`src/rtl/fetch_stage.sv`:
```
// Instruction-fetch stage: owns the PC, drives inst_mem and captures the returned word into IF/ID.
// Latency: the instruction at pc appears on if_id_instr one edge after pc is presented.
// Backpressure: a load-use stall holds the PC and IF/ID; a redirect overrides a stall.
module fetch_stage #(
  parameter logic [31:0] RESET_PC = 32'h0000_0000,
  parameter int          CNT_W    = 16
) (
  input  logic             clk,
  input  logic             reset,
  input  logic             stall,
  input  logic             flush,
  input  logic             branch_taken,
  input  logic [31:0]      branch_target,
  input  logic             jump,
  input  logic [31:0]      jump_target,
  input  logic [31:0]      instruction,
  output logic [31:0]      pc,
  output logic [31:0]      if_id_pc,
  output logic [31:0]      if_id_pc4,
  output logic [31:0]      if_id_instr,
  output logic             if_id_valid,
  output logic [CNT_W-1:0] fetch_count
);

  typedef enum logic [1:0] {
    BOOT = 2'd0,
    RUN  = 2'd1,
    HOLD = 2'd2
  } state_t;

  state_t            state_q, state_d;
  logic [31:0]       pc_q, pc_d;
  logic [31:0]       if_id_pc_q, if_id_pc_d;
  logic [31:0]       if_id_pc4_q, if_id_pc4_d;
  logic [31:0]       if_id_instr_q, if_id_instr_d;
  logic              if_id_valid_q, if_id_valid_d;
  logic [CNT_W-1:0]  fetch_count_q, fetch_count_d;

  logic [31:0]       pc_plus4;
  logic              redirect;
  logic [31:0]       redirect_pc;

  // Redirect target selection: a taken branch beats a jump; targets are forced to word alignment.
  always_comb begin
    pc_plus4    = pc_q + 32'd4;
    redirect    = branch_taken | jump;
    redirect_pc = (branch_taken ? branch_target : jump_target) & ~32'h3;
  end

  // Next-state and datapath: redirect > stall > flush > sequential, only outside BOOT.
  always_comb begin
    state_d       = state_q;
    pc_d          = pc_q;
    if_id_pc_d    = if_id_pc_q;
    if_id_pc4_d   = if_id_pc4_q;
    if_id_instr_d = if_id_instr_q;
    if_id_valid_d = if_id_valid_q;
    fetch_count_d = fetch_count_q;

    case (state_q)
      BOOT: begin
        // One idle cycle after reset: PC held, IF/ID remains the reset bubble.
        state_d = RUN;
      end
      default: begin
        if (redirect) begin
          // Wrong-path instruction is squashed even when a stall is pending.
          state_d       = RUN;
          pc_d          = redirect_pc;
          if_id_pc_d    = 32'h0;
          if_id_pc4_d   = 32'h0;
          if_id_instr_d = 32'h0;
          if_id_valid_d = 1'b0;
        end else if (stall) begin
          // Hold everything; a concurrent flush must not destroy the stalled instruction.
          state_d = HOLD;
        end else if (flush) begin
          state_d       = RUN;
          pc_d          = pc_plus4;
          if_id_pc_d    = 32'h0;
          if_id_pc4_d   = 32'h0;
          if_id_instr_d = 32'h0;
          if_id_valid_d = 1'b0;
        end else begin
          state_d       = RUN;
          pc_d          = pc_plus4;
          if_id_pc_d    = pc_q;
          if_id_pc4_d   = pc_plus4;
          if_id_instr_d = instruction;
          if_id_valid_d = 1'b1;
          if (fetch_count_q != {CNT_W{1'b1}}) begin
            fetch_count_d = fetch_count_q + 1'b1;
          end
        end
      end
    endcase
  end

  // State and pipeline registers with synchronous active-low reset that overrides everything.
  always_ff @(posedge clk) begin
    if (!reset) begin
      state_q       <= BOOT;
      pc_q          <= RESET_PC;
      if_id_pc_q    <= 32'h0;
      if_id_pc4_q   <= 32'h0;
      if_id_instr_q <= 32'h0;
      if_id_valid_q <= 1'b0;
      fetch_count_q <= '0;
    end else begin
      state_q       <= state_d;
      pc_q          <= pc_d;
      if_id_pc_q    <= if_id_pc_d;
      if_id_pc4_q   <= if_id_pc4_d;
      if_id_instr_q <= if_id_instr_d;
      if_id_valid_q <= if_id_valid_d;
      fetch_count_q <= fetch_count_d;
    end
  end

  assign pc          = pc_q;
  assign if_id_pc    = if_id_pc_q;
  assign if_id_pc4   = if_id_pc4_q;
  assign if_id_instr = if_id_instr_q;
  assign if_id_valid = if_id_valid_q;
  assign fetch_count = fetch_count_q;

endmodule

```
`config.mk`:
```
export PLATFORM = ihp-sg13g2
export DESIGN_NAME = fetch_stage
export DESIGN_NICKNAME = d
export VERILOG_FILES = /design/src/rtl/fetch_stage.sv
export SDC_FILE = /design/constraint.sdc
export NUM_CORES = 1
export LEC_CHECK = 0
export BUFFER_PORTS_ARGS = -buffer_cell sg13g2_buf_4
export CORE_MARGIN = 25
export CORE_UTILIZATION = 53
export DETAILED_ROUTE_END_ITERATION = 8
export GPL_ROUTABILITY_DRIVEN = 0
export GPL_TIMING_DRIVEN = 0
export PLACE_DENSITY = 0.79
export REMOVE_ABC_BUFFERS = 1
export SLEW_MARGIN = 20
export SYNTH_ARGS = -nofsm -noshare
export SYNTH_HDL_FRONTEND = slang
export SYNTH_SLANG_ARGS = --single-unit
```
`constraint.sdc`:
```
create_clock -name clk -period 1.65 [get_ports clk]
set_input_delay 0 -clock clk [delete_from_list [all_inputs] [get_ports clk]]
set_output_delay 0 -clock clk [all_outputs]
set_load 0.02 [all_outputs]
```
# Word-level counts from Yosys, hierarchy flattened
# Index checks and enable logic that the tools add are counted.
dict set report totals {
  ff_bits 147
  inputBits 102
  out_inout_bits 145
  wordCells 40
}
dict set report op_classes {
  add_sub_neg 2
  eq_ne 2
  muxes 18
  bitwise_logic 6
  reduce_logical 4
}
# operator n
set op_table {}
lappend op_table {{32-bit two-way mux} 12}
lappend op_table {{32-bit by 3-bit adder with 32-bit output (second input constant)} 1}
lappend op_table {{16-bit by 1-bit adder with 16-bit output (second input constant)} 1}
lappend op_table {{16-bit != test (second input constant)} 1}
lappend op_table {{1-bit two-way mux} 5}
lappend op_table {{1-bit inverter} 5}
lappend op_table {{5-bit AND reduction} 1}
lappend op_table {{3-bit OR reduction} 1}
lappend op_table {{2-bit zero test} 1}
lappend op_table {{2-bit two-way mux} 1}
lappend op_table {{2-bit by 1-bit != test with 1-bit output (second input constant)} 1}
lappend op_table {{2-bit AND reduction} 1}
lappend op_table {{1-bit bitwise OR} 1}

# Depth between registers and ports, before layout
# Gate-level depths: netlist (run 1).
dict set report depth {
  ltp_word 4
  ltp_mapped 8
  mapped_depth_nobuf 5
}

# Least setup slack after synthesis (run 1)
# Ideal clock, no wire load.
dict set report synth_timing {
  path_kind {register to register}
  from {register pc_q[12], in the netlist pc[12]}
  to {register pc_q[28], in the netlist pc[28]}
  setup_time_ns 0.126
  t_arrival_ns 1.294
  t_required_ns 1.524
  path_slack_ns 0.230
  stages_incl_launch_ff 8
  path_buffers 2
  synth_period_minus_slack_ns 1.420
  cell_sequence {dfrbpq_1 buf_2 nand4_1 or4_1 buf_2 nor3_1 mux2_1 a21oi_1}
}
dict set report synth_via {
  elab_chain_cells 3
}
# item line
set synth_lines {}
lappend synth_lines {{start: declaration} 32} ;# logic [31:0] pc_q, pc_d;
lappend synth_lines {{start signal: assignment} 111} ;# pc_q <= pc_d;
lappend synth_lines {{32-bit by 3-bit adder with 32-bit output} 45} ;# pc_plus4 = pc_q + 32'd4;
lappend synth_lines {{32-bit two-way mux} 74} ;# end else if (stall) begin
lappend synth_lines {{32-bit two-way mux} 66} ;# if (redirect) begin
# Every way passes these cells. The select of a mux whose other input is x is not followed.
# A chain may end at the register's enable or synchronous reset.

# Worst setup path in the final report (run 1)
dict set report layout_timing {
  from {input port branch_taken}
  to {register pc_q[27], in the netlist pc[27]}
}
dict set report layout_via {
  elab_chain_cells 3
  word_cells_on_any_way 5
  classes_between {1 x eq/ne; 2 x mux; 1 x bitwise; 1 x reduce/logical}
}
# item line
set layout_lines {}
lappend layout_lines {{start: declaration} 12} ;# input logic branch_taken,
lappend layout_lines {{1-bit bitwise OR} 46} ;# redirect = branch_taken | jump;
lappend layout_lines {{2-bit by 1-bit != test with 1-bit output (no source line)} --}
lappend layout_lines {{2-bit AND reduction (no source line)} --}
# Several ways; a longest one is shown, not always the timed one.

==> results.toml, run 1 <==
[synth]
synthesis.area_sq_um = 13500
ys_ff_latch = 141
syn-instance-count = 834
synth.distinct_cells = 34
synth_ff_type = "dfrbpq_1"
ys_warn_count = 1
synthTopCellsByArea = "dfrbpq_1 51%, a22oi_1 7.1%, nor2_1 5.8%"
synth_top_area_share_pct = 51.0
syn_area_per_cell_sq_um = 16.2
yosysSeqAreaShare_pct = 51.0
yosys.area.top_type = "dfrbpq_1"

[clock_tree]
root_buffer = "buf_8"
cts_sinks = 141
htree_num_levels = 5
cts_buffer_depth = 3
cts_tree = "built"
clock_latency_ps = 380
path_clk_slew_ps = 20
cts_inserted_buffers = 49

[cells_and_area]
finish.net_count = 1480
multiInputGateArea_sq_um = 5660
stdcell_count = 1389
drive_gt1_share_pct = 22.4
seq_area_sq_um = 6910
finalInstanceArea_sq_um = 21100
final_util_pct = 85.5
nFillCells = 821
syn2layout_area_growth_pct = 55.8
n_antenna_cell = 0

[hold_path]
hold_path.class = "in -> reg"

[global_routing]
grt_max_degree = 17
track_usage_pct = 12.7
grt_first_pass_wirelength_um = 64200
grt_pass1_vias = 8349
antenna_found_initial = 0
overflow = 0

[route]
via_per_inst = 5.91
wl_per_cell_um = 31.4
num_vias = 8208
drt_wl_total_um = 43600
dr.pass1.iters = 4
drc_errors = 0
antenna_left = 0
first_iter_violations = 526

[critical_path]
path_cells = "buf_4 > buf_1 > nor2_2 > buf_2 > buf_2 > a21oi_1 > buf_1 > nor2_1 > buf_1 > buf_1 > buf_2 > nand2_1 > nand4_1"
slowest_delay_ps = 250
worstPathMaxFanout = 8
cpMostUsedCell = "buf_1"
cp-start-kind = "input port"
crit_required_ps = 1890
cpMaxStageDelayCell = "buf_1"
path_buf_inv = 8
critPathArrivalTime_ps = 1790
criticalPathCategory = "in -> reg"
endpoint_kind = "flip-flop"
cpLargestDelayFamily = "buffers and inverters"

[placement]
port-buffer-count = 236
dp_slack_ps = -538
placed_area_sq_um = 17900
hpwl_um = 31300
placed_cells = 1223

[timing]
hold-worst-slack_ps = 4.80
maxSlewViolCount = 0
min_period_ps = 1560
max_freq_mhz = 642
fin_skew_ps = 11.3
drv_fanout = 1
hold_violations = 0
relSlewSlack_pct = 86.0
worstMarginPinSlew_ps = 351
setup_viol = 0
setup-tns-final_ps = 0
post-route-period-util_pct = 94.3
rsz0062_at_grt = "false"
worst_slack_ps = 93.3

[power]
p_leak_nw = 435
power.density_nw_per_um2 = 466
p_total_mw = 9.84
vdd_drop_max_v = 0.00792

[status]
status = "finished with violations"
violations = "max-fanout violations"

[floorplanning]
die_w_um = 210
die_h_um = 210
die_area_sq_um = 44100
row_count = 41
core_sq_um = 24700
n_tap_cell = 0
start_util_pct = 54.9
ios = 247

[job]
max_cap_violations = 0
[cells by family (layout without fill, tap and decap cells)]
family	count (synthesis)	count (layout)	synth area share [%]
AOI/OAI and AO/OA	212	212	16.1
xor gates and xnor gates	30	30	3.21
buffers and inverters	119	529	7.22
DFF	141	141	51.0
muxes	8	8	1.07
other	2	147	0.107
and+or+nand+nor	322	322	21.3
[routing by layer]
layer	global-route usage (%)	wire length, um
Metal2	31.5	22000
Metal3	19.8	19200
Metal5	0	32
Metal4	0.900	2450
[layout by cell type (no fill, tap or decap), types with 4 or more instances in the layout]
| cell | instances |
|---|---|
| a22oi_1 | 89 |
| or4_1 | 7 |
| buf_1 | 105 |
| mux2_1 | 8 |
| nor2_1 | 108 |
| a21oi_1 | 35 |
| inv_1 | 36 |
| buf_2 | 13 |
| o21ai_1 | 65 |
| nand2b_1 | 9 |
| nand3b_1 | 6 |
| and4_1 | 7 |
| and3_1 | 8 |
| xnor2_1 | 23 |
| or3_1 | 7 |
| nor2b_1 | 4 |
| and2_1 | 17 |
| tiehi | 141 |
| buf_8 | 33 |
| nand4_1 | 24 |
| nand3_1 | 38 |
| buf_4 | 238 |
| or2_1 | 6 |
| nor3_1 | 14 |
| a21o_1 | 16 |
| dfrbpq_1 | 139 |
| nor4_2 | 5 |
| xor2_1 | 7 |
| a221oi_1 | 7 |
| buf_16 | 16 |
| dlygate4sd3_1 | 88 |
| nand2_1 | 55 |
| tielo | 6 |
[sequential cells by signal (all words and copies together), names as in the netlist]
signal,count
if_id_valid,1
fetch_count,16
if_id_instr,32
if_id_pc,30
if_id_pc4,30
state_q,2
pc,30
[Yosys cell counts (14+ instances only)]
| master | number |
|---|---|
| a21o_1 | 16 |
| a21oi_1 | 35 |
| a22oi_1 | 89 |
| and2_1 | 17 |
| buf_1 | 75 |
| dfrbpq_1 | 141 |
| inv_1 | 23 |
| nand2_1 | 55 |
| nand3_1 | 38 |
| nand4_1 | 24 |
| nor2_1 | 109 |
| nor3_1 | 14 |
| o21ai_1 | 65 |
| xnor2_1 | 23 |
[worst register-to-register path, stage by stage, from the launching register on]
cell	delay, ps
dfrbpq_1	200
buf_1	200
and4_1	220
nand4_1	220
buf_2	160
or4_1	230
xor2_1	110
o21ai_1	80
[where the power goes]
group | total [mW] | switching, mW | internal (mW)
sequential | 4.78 | 0.0611 | 4.72
combinational | 0.864 | 0.449 | 0.414
clock | 4.20 | 1.30 | 2.90
[layout make-up]
cell class | instances | share of cell area (%)
clock inverters | 13 | 0.335
repair buffers | 444 | 27.3
clock buffers | 49 | 7.12
inverters | 23 | 0.593
multi-input cells | 572 | 26.8
flip-flops and latches | 141 | 32.7
tie cells | 147 | 5.05
[final timing paths]
check | startpoint | endpoint | slack [ps] | cells past startpoint
worst min register to register | if_id_pc4[17] | if_id_pc4[17] | 290 | 2
worst min-delay path | jump_target[23] | pc[23] | 5 | 4
worst max register to register | pc[17] | if_id_pc4[30] | 110 | 7
worst max-delay path | branch_taken | pc[27] | 90 | 13
[what timing repair did]
action | 4_1_cts | 5_1_grt
setup buffers | 10 | 6
gates resized for setup | 8 | 7
setup endpoints to repair | 40 | 52
pin swaps | 6 | 5
hold buffers | 88 | 0
hold endpoints to repair | 64 | 0
Note: power is estimated with default switching activity, not from simulation.
==> run 2: changes to the inputs <==
--- a/config.mk
+++ b/config.mk
@@ -13,6 +13,7 @@
 export GPL_TIMING_DRIVEN = 0
 export PLACE_DENSITY = 0.79
 export REMOVE_ABC_BUFFERS = 1
+export SETUP_SLACK_MARGIN = 0.1
 export SLEW_MARGIN = 20
 export SYNTH_ARGS = -nofsm -noshare
 export SYNTH_HDL_FRONTEND = slang
==> run 2 against run 1 <==
Against the previous run: the flow still finishes with violations (max-fanout violations); sequential share of layout area fell by 0.22 points; sequential power is essentially flat; non-clock buffer count grew 15; design area up 0.76%; wire length is 0.59% higher; largest power group unchanged; sequential cell count unchanged; largest cell class unchanged; first-iteration DRC count decreased by 2.3%; die area unchanged.
==> results.toml, run 2 (synthesis results as in run 1) <==
[status]
status = "finished with violations"
violations = "max-fanout violations"

[power]
p_sw_mw = 1.82
p_seq_share_pct = 48.5
p_leak_nw = 428
p_int_mw = 8.04
power.density_nw_per_um2 = 463
combPwrFrac_pct = 8.9
vdd_drop_max_v = 0.0390
swShare_pct = 18.4
p_clk_share_pct = 42.6

[timing]
rsz0062_at_grt = "false"
worst_slack_ps = 152
drv_fanout = 1
max_freq_mhz = 668
fin_skew_ps = 9.25
post-route-period-util_pct = 90.8
setup-tns-final_ps = 0
hold-worst-slack_ps = 18.6
setup_viol = 0
maxSlewViolCount = 0
hold_violations = 0
min_period_ps = 1500
relSlewSlack_pct = 86.7
worstMarginPinSlew_ps = 333

[global_routing]
grt_pass1_vias = 8377
grt_max_degree = 17
overflow = 0
antenna_found_initial = 0
grt_first_pass_wirelength_um = 64200
track_usage_pct = 12.7

[route]
antenna_left = 0
first_iter_violations = 514
wl_per_cell_um = 31.2
drc_errors = 0
dr.pass1.iters = 4
num_vias = 8316
drt_wl_total_um = 43900
via_per_inst = 5.92

[floorplanning]
row_count = 41
n_tap_cell = 0
start_util_pct = 54.9
die_area_sq_um = 44100
ios = 247
die_h_um = 210
core_sq_um = 24700
die_w_um = 210

[hold_path]
hp-start = "jump_target[23]"
hold_path.class = "in -> reg"
hold-path-cell-count = 4
min_to = "pc[23]"

[cells_and_area]
stdcell_count = 1404
syn2layout_area_growth_pct = 57.0
drive_gt1_share_pct = 23.1
largest_reg_flops = 32
final_common_cell = "buf_4"
finish.net_count = 1495
n_antenna_cell = 0
final_cell_mix = "239 x buf_4, 141 x tiehi, 136 x dfrbpq_1, 112 x buf_1, 108 x nor2_1"

[clock_tree]
path_clk_slew_ps = 30
cts_tree = "built"
htree_num_levels = 5
root_buffer = "buf_8"
cts_inserted_buffers = 49
clock_latency_ps = 370
cts_sinks = 141
cts_buffer_depth = 3

[critical_path]
reg2reg_from = "pc[14]"
critPathArrivalTime_ps = 1740
cp-start-kind = "flip-flop"
criticalPathCategory = "reg -> reg"
crit_required_ps = 1890
r2r_cells = 7
r2r_end = "if_id_pc4[30]"
r2r_slack_ps = 150
worstPathMaxFanout = 8
endpoint_kind = "flip-flop"

[placement]
port-buffer-count = 236
hpwl_um = 31300
placed_cells = 1223
dp_slack_ps = -538

[job]
max_cap_violations = 0
run 2: final cells by class:
type                    count  area [sq um]
inverters                  23           125
multi-input cells         572          5680
fillers                   813          3420
flip-flops and latches    141          6920
tie cells                 147          1070
repair buffers            459          5910
clock buffers              49          1500
clock inverters            13          70.8
run 2: layer usage:
layer / global-route usage [%] / wire [um] / vias to the layer above
Metal3: 19.9 / 19200 / 387
Metal4: 0.948 / 2880 / 4
Metal1: - / - / 4023
Metal5: 0 / 6 / -
Metal2: 31.4 / 21700 / 3902
run 2: worst max path at each step:
| stage | from | to | slack [ps] | depth (start not counted) |
|---|---|---|---|---|
| after floorplan | branch_taken | fetch_count[1] | -2610 | 5 |
| after global placement | branch_taken | fetch_count[2] | -5880 | 6 |
| after detailed placement | jump | pc[29] | -540 | 12 |
| after CTS | pc[14] | pc[26] | 110 | 6 |
| after global routing | pc[14] | pc[31] | 90 | 7 |
| final | pc[14] | if_id_pc4[30] | 150 | 7 |
run 2: stage by stage:
step | cell area [sq um] | power [mW] | utilization [%]
final | 21300 | 9.86 | 86.1
after global routing | 21300 | 10.1 | 86.1
after CTS | 21100 | 9.79 | 85.3
after detailed placement | 17900 | 5.49 | 72.6
after global placement | 17200 | 5.44 | 69.5
after floorplan | 13700 | 5.09 | -
run 2: worst max-delay path, stage by stage, from the launching register on:
cell	delay, ps
dfrbpq_1	220
buf_2	170
and4_1	170
nand4_1	230
buf_2	170
or4_1	230
xor2_1	110
o21ai_1	80
run 2: what timing repair did:
action	in CTS	in global routing
endpoints found under the setup margin	55	77
setup buffers	11	20
hold endpoints to repair	64	0
hold buffers	88	0
gates resized for setup	14	17
pin swaps	7	4
run 2: power by group through the flow:
| stage | sequential (mW) | clock, mW | combinational (mW) |
|---|---|---|---|
| global route | 4.78 | 4.37 | 0.934 |
| global placement | 4.84 | 0 | 0.598 |
| floorplan | 4.85 | 0 | 0.246 |
| finish | 4.78 | 4.20 | 0.873 |
| detailed placement | 4.81 | 0 | 0.680 |
| CTS | 4.78 | 4.18 | 0.828 |
==> run 3: changes to the inputs <==
--- a/config.mk
+++ b/config.mk
@@ -12,6 +12,7 @@
 export GPL_ROUTABILITY_DRIVEN = 0
 export GPL_TIMING_DRIVEN = 0
 export PLACE_DENSITY = 0.79
+export RECOVER_POWER = 50
 export REMOVE_ABC_BUFFERS = 1
 export SETUP_SLACK_MARGIN = 0.1
 export SLEW_MARGIN = 20
==> run 3 against run 2 <==
Against the previous run: the flow still finishes with violations (max-fanout violations); critical path depth did not move; cell count did not move; wire length rose by 0.36%; clock-buffer cell count did not move; critical path type unchanged.
==> results.toml, run 3 (synthesis results as in run 1) <==
[status]
status = "finished with violations"
violations = "max-fanout violations"

[timing]
worst_slack_ps = 161
hold_violations = 0
worstMarginPinSlew_ps = 342
post-route-period-util_pct = 90.2
fin_skew_ps = 8.73
setup_viol = 0
min_period_ps = 1490
rsz0062_at_grt = "false"
drv_fanout = 1
relSlewSlack_pct = 86.3
maxSlewViolCount = 0
max_freq_mhz = 672

[global_routing]
antenna_found_initial = 0
track_usage_pct = 12.7
grt_max_degree = 17
overflow = 0
grt_first_pass_wirelength_um = 64200
grt_pass1_vias = 8377

[clock_tree]
path_clk_slew_ps = 30
clock_latency_ps = 370
htree_num_levels = 5
cts_sinks = 141
cts_tree = "built"
cts_inserted_buffers = 49
root_buffer = "buf_8"
cts_buffer_depth = 3

[critical_path]
slowest_delay_ps = 230
crit_required_ps = 1890
r2r_cells = 7
endpoint_kind = "flip-flop"
path_cells = "buf_1 > and4_1 > nand4_1 > buf_2 > or4_1 > xor2_1 > o21ai_1"
cp-start-kind = "flip-flop"
cpMaxStageDelayCell = "nand4_1"
critPathArrivalTime_ps = 1730
criticalPathCategory = "reg -> reg"
worstPathMaxFanout = 8

[floorplanning]
ios = 247
row_count = 41
n_tap_cell = 0
die_h_um = 210
die_w_um = 210
die_area_sq_um = 44100
start_util_pct = 54.9
core_sq_um = 24700

[power]
p_leak_nw = 450
p_total_mw = 9.82
power.density_nw_per_um2 = 484
vdd_drop_max_v = 0.0392

[cells_and_area]
n_antenna_cell = 0
largest_reg_flops = 32
final_common_cell = "buf_1"
final_cell_mix = "248 x buf_1, 141 x tiehi, 137 x dfrbpq_1, 108 x nor2_1, 104 x buf_4"
nFillCells = 921
finish.net_count = 1495
syn2layout_area_growth_pct = 49.8
drive_gt1_share_pct = 13.3

[route]
top_layer = "Metal4"
via_per_inst = 5.94
num_vias = 8345
drt_wl_total_um = 44000
routedLengthmetal2_um = 22100
dr.pass1.iters = 4
wl_metal4_um = 2450
first_iter_violations = 533
drc_errors = 0
antenna_left = 0
wl_metal3_um = 19500
wl_per_cell_um = 31.3

[placement]
hpwl_um = 31300
dp_slack_ps = -538
port-buffer-count = 236

[hold_path]
hold_path.class = "in -> reg"
hold-path-cell-count = 4

[job]
max_cap_violations = 0
run 3: cell count changes in the layout (fill, tap and decap cells not counted):
cell	delta
buf_1	+136
buf_2	-1
buf_4	-135
dfrbpq_1	+1
dfrbpq_2	-1
run 3: area by class of cell:
type | instances | area (sq um) | area share, %
Sequential cell | 141 | 6910 | 34.1
Clock inverter | 13 | 70.8 | 0.349
Timing Repair Buffer | 459 | 4930 | 24.3
Clock buffer | 49 | 1500 | 7.41
Tie cell | 147 | 1070 | 5.26
Multi-Input combinational cell | 572 | 5680 | 28.0
Inverter | 23 | 125 | 0.617
run 3: timing repair:
action | CTS | global route
setup endpoints to repair | 55 | 77
gates resized for setup | 14 | 17
pin swaps | 7 | 4
setup buffers | 11 | 20
hold buffers | 88 | 0
hold endpoints to repair | 64 | 0
run 3: final timing paths:
kind / from / slack, ps / end
max reg2reg: pc[16] / 160 / if_id_pc4[30]
max: pc[16] / 160 / if_id_pc4[30]
min reg2reg: if_id_pc4[17] / 280 / if_id_pc4[17]
min: jump_target[23] / 20 / pc[23]
run 3: power by group:
part           internal [mW]  total [mW]  switching (mW)
logic                  0.384       0.837           0.453
registers               4.72        4.78          0.0564
clock network           2.90        4.21            1.31
run 3: critical path, delay by kind of cell (launching register included):
family	cells	cell delay (ps)
AND/OR/NAND/NOR	3	660
buffers and inverters	2	330
flip-flops	1	180
XOR/XNOR	1	110
AO/OA/AOI/OAI	1	80
run 3: layer usage:
layer,GRT usage (%),vias to the layer above
Metal1,-,4023
Metal3,19.9,336
Metal4,0.948,0
Metal2,31.4,3986
Metal5,0,-
run 3: metrics by stage:
step           instances  util (%)  area, sq um  setup TNS, ps  hold slack (ps)
5_1_grt             1404      82.2        20300              0             6.57
4_1_cts             1384      85.3        21100              0           0.0922
3_5_place_dp        1223      72.6        17900         -32040              182
2_1_floorplan        883         -        13700        -181650             84.6
6_report            1404      82.2        20300              0             15.1
3_3_place_gp        1119      69.5        17200        -488960              177
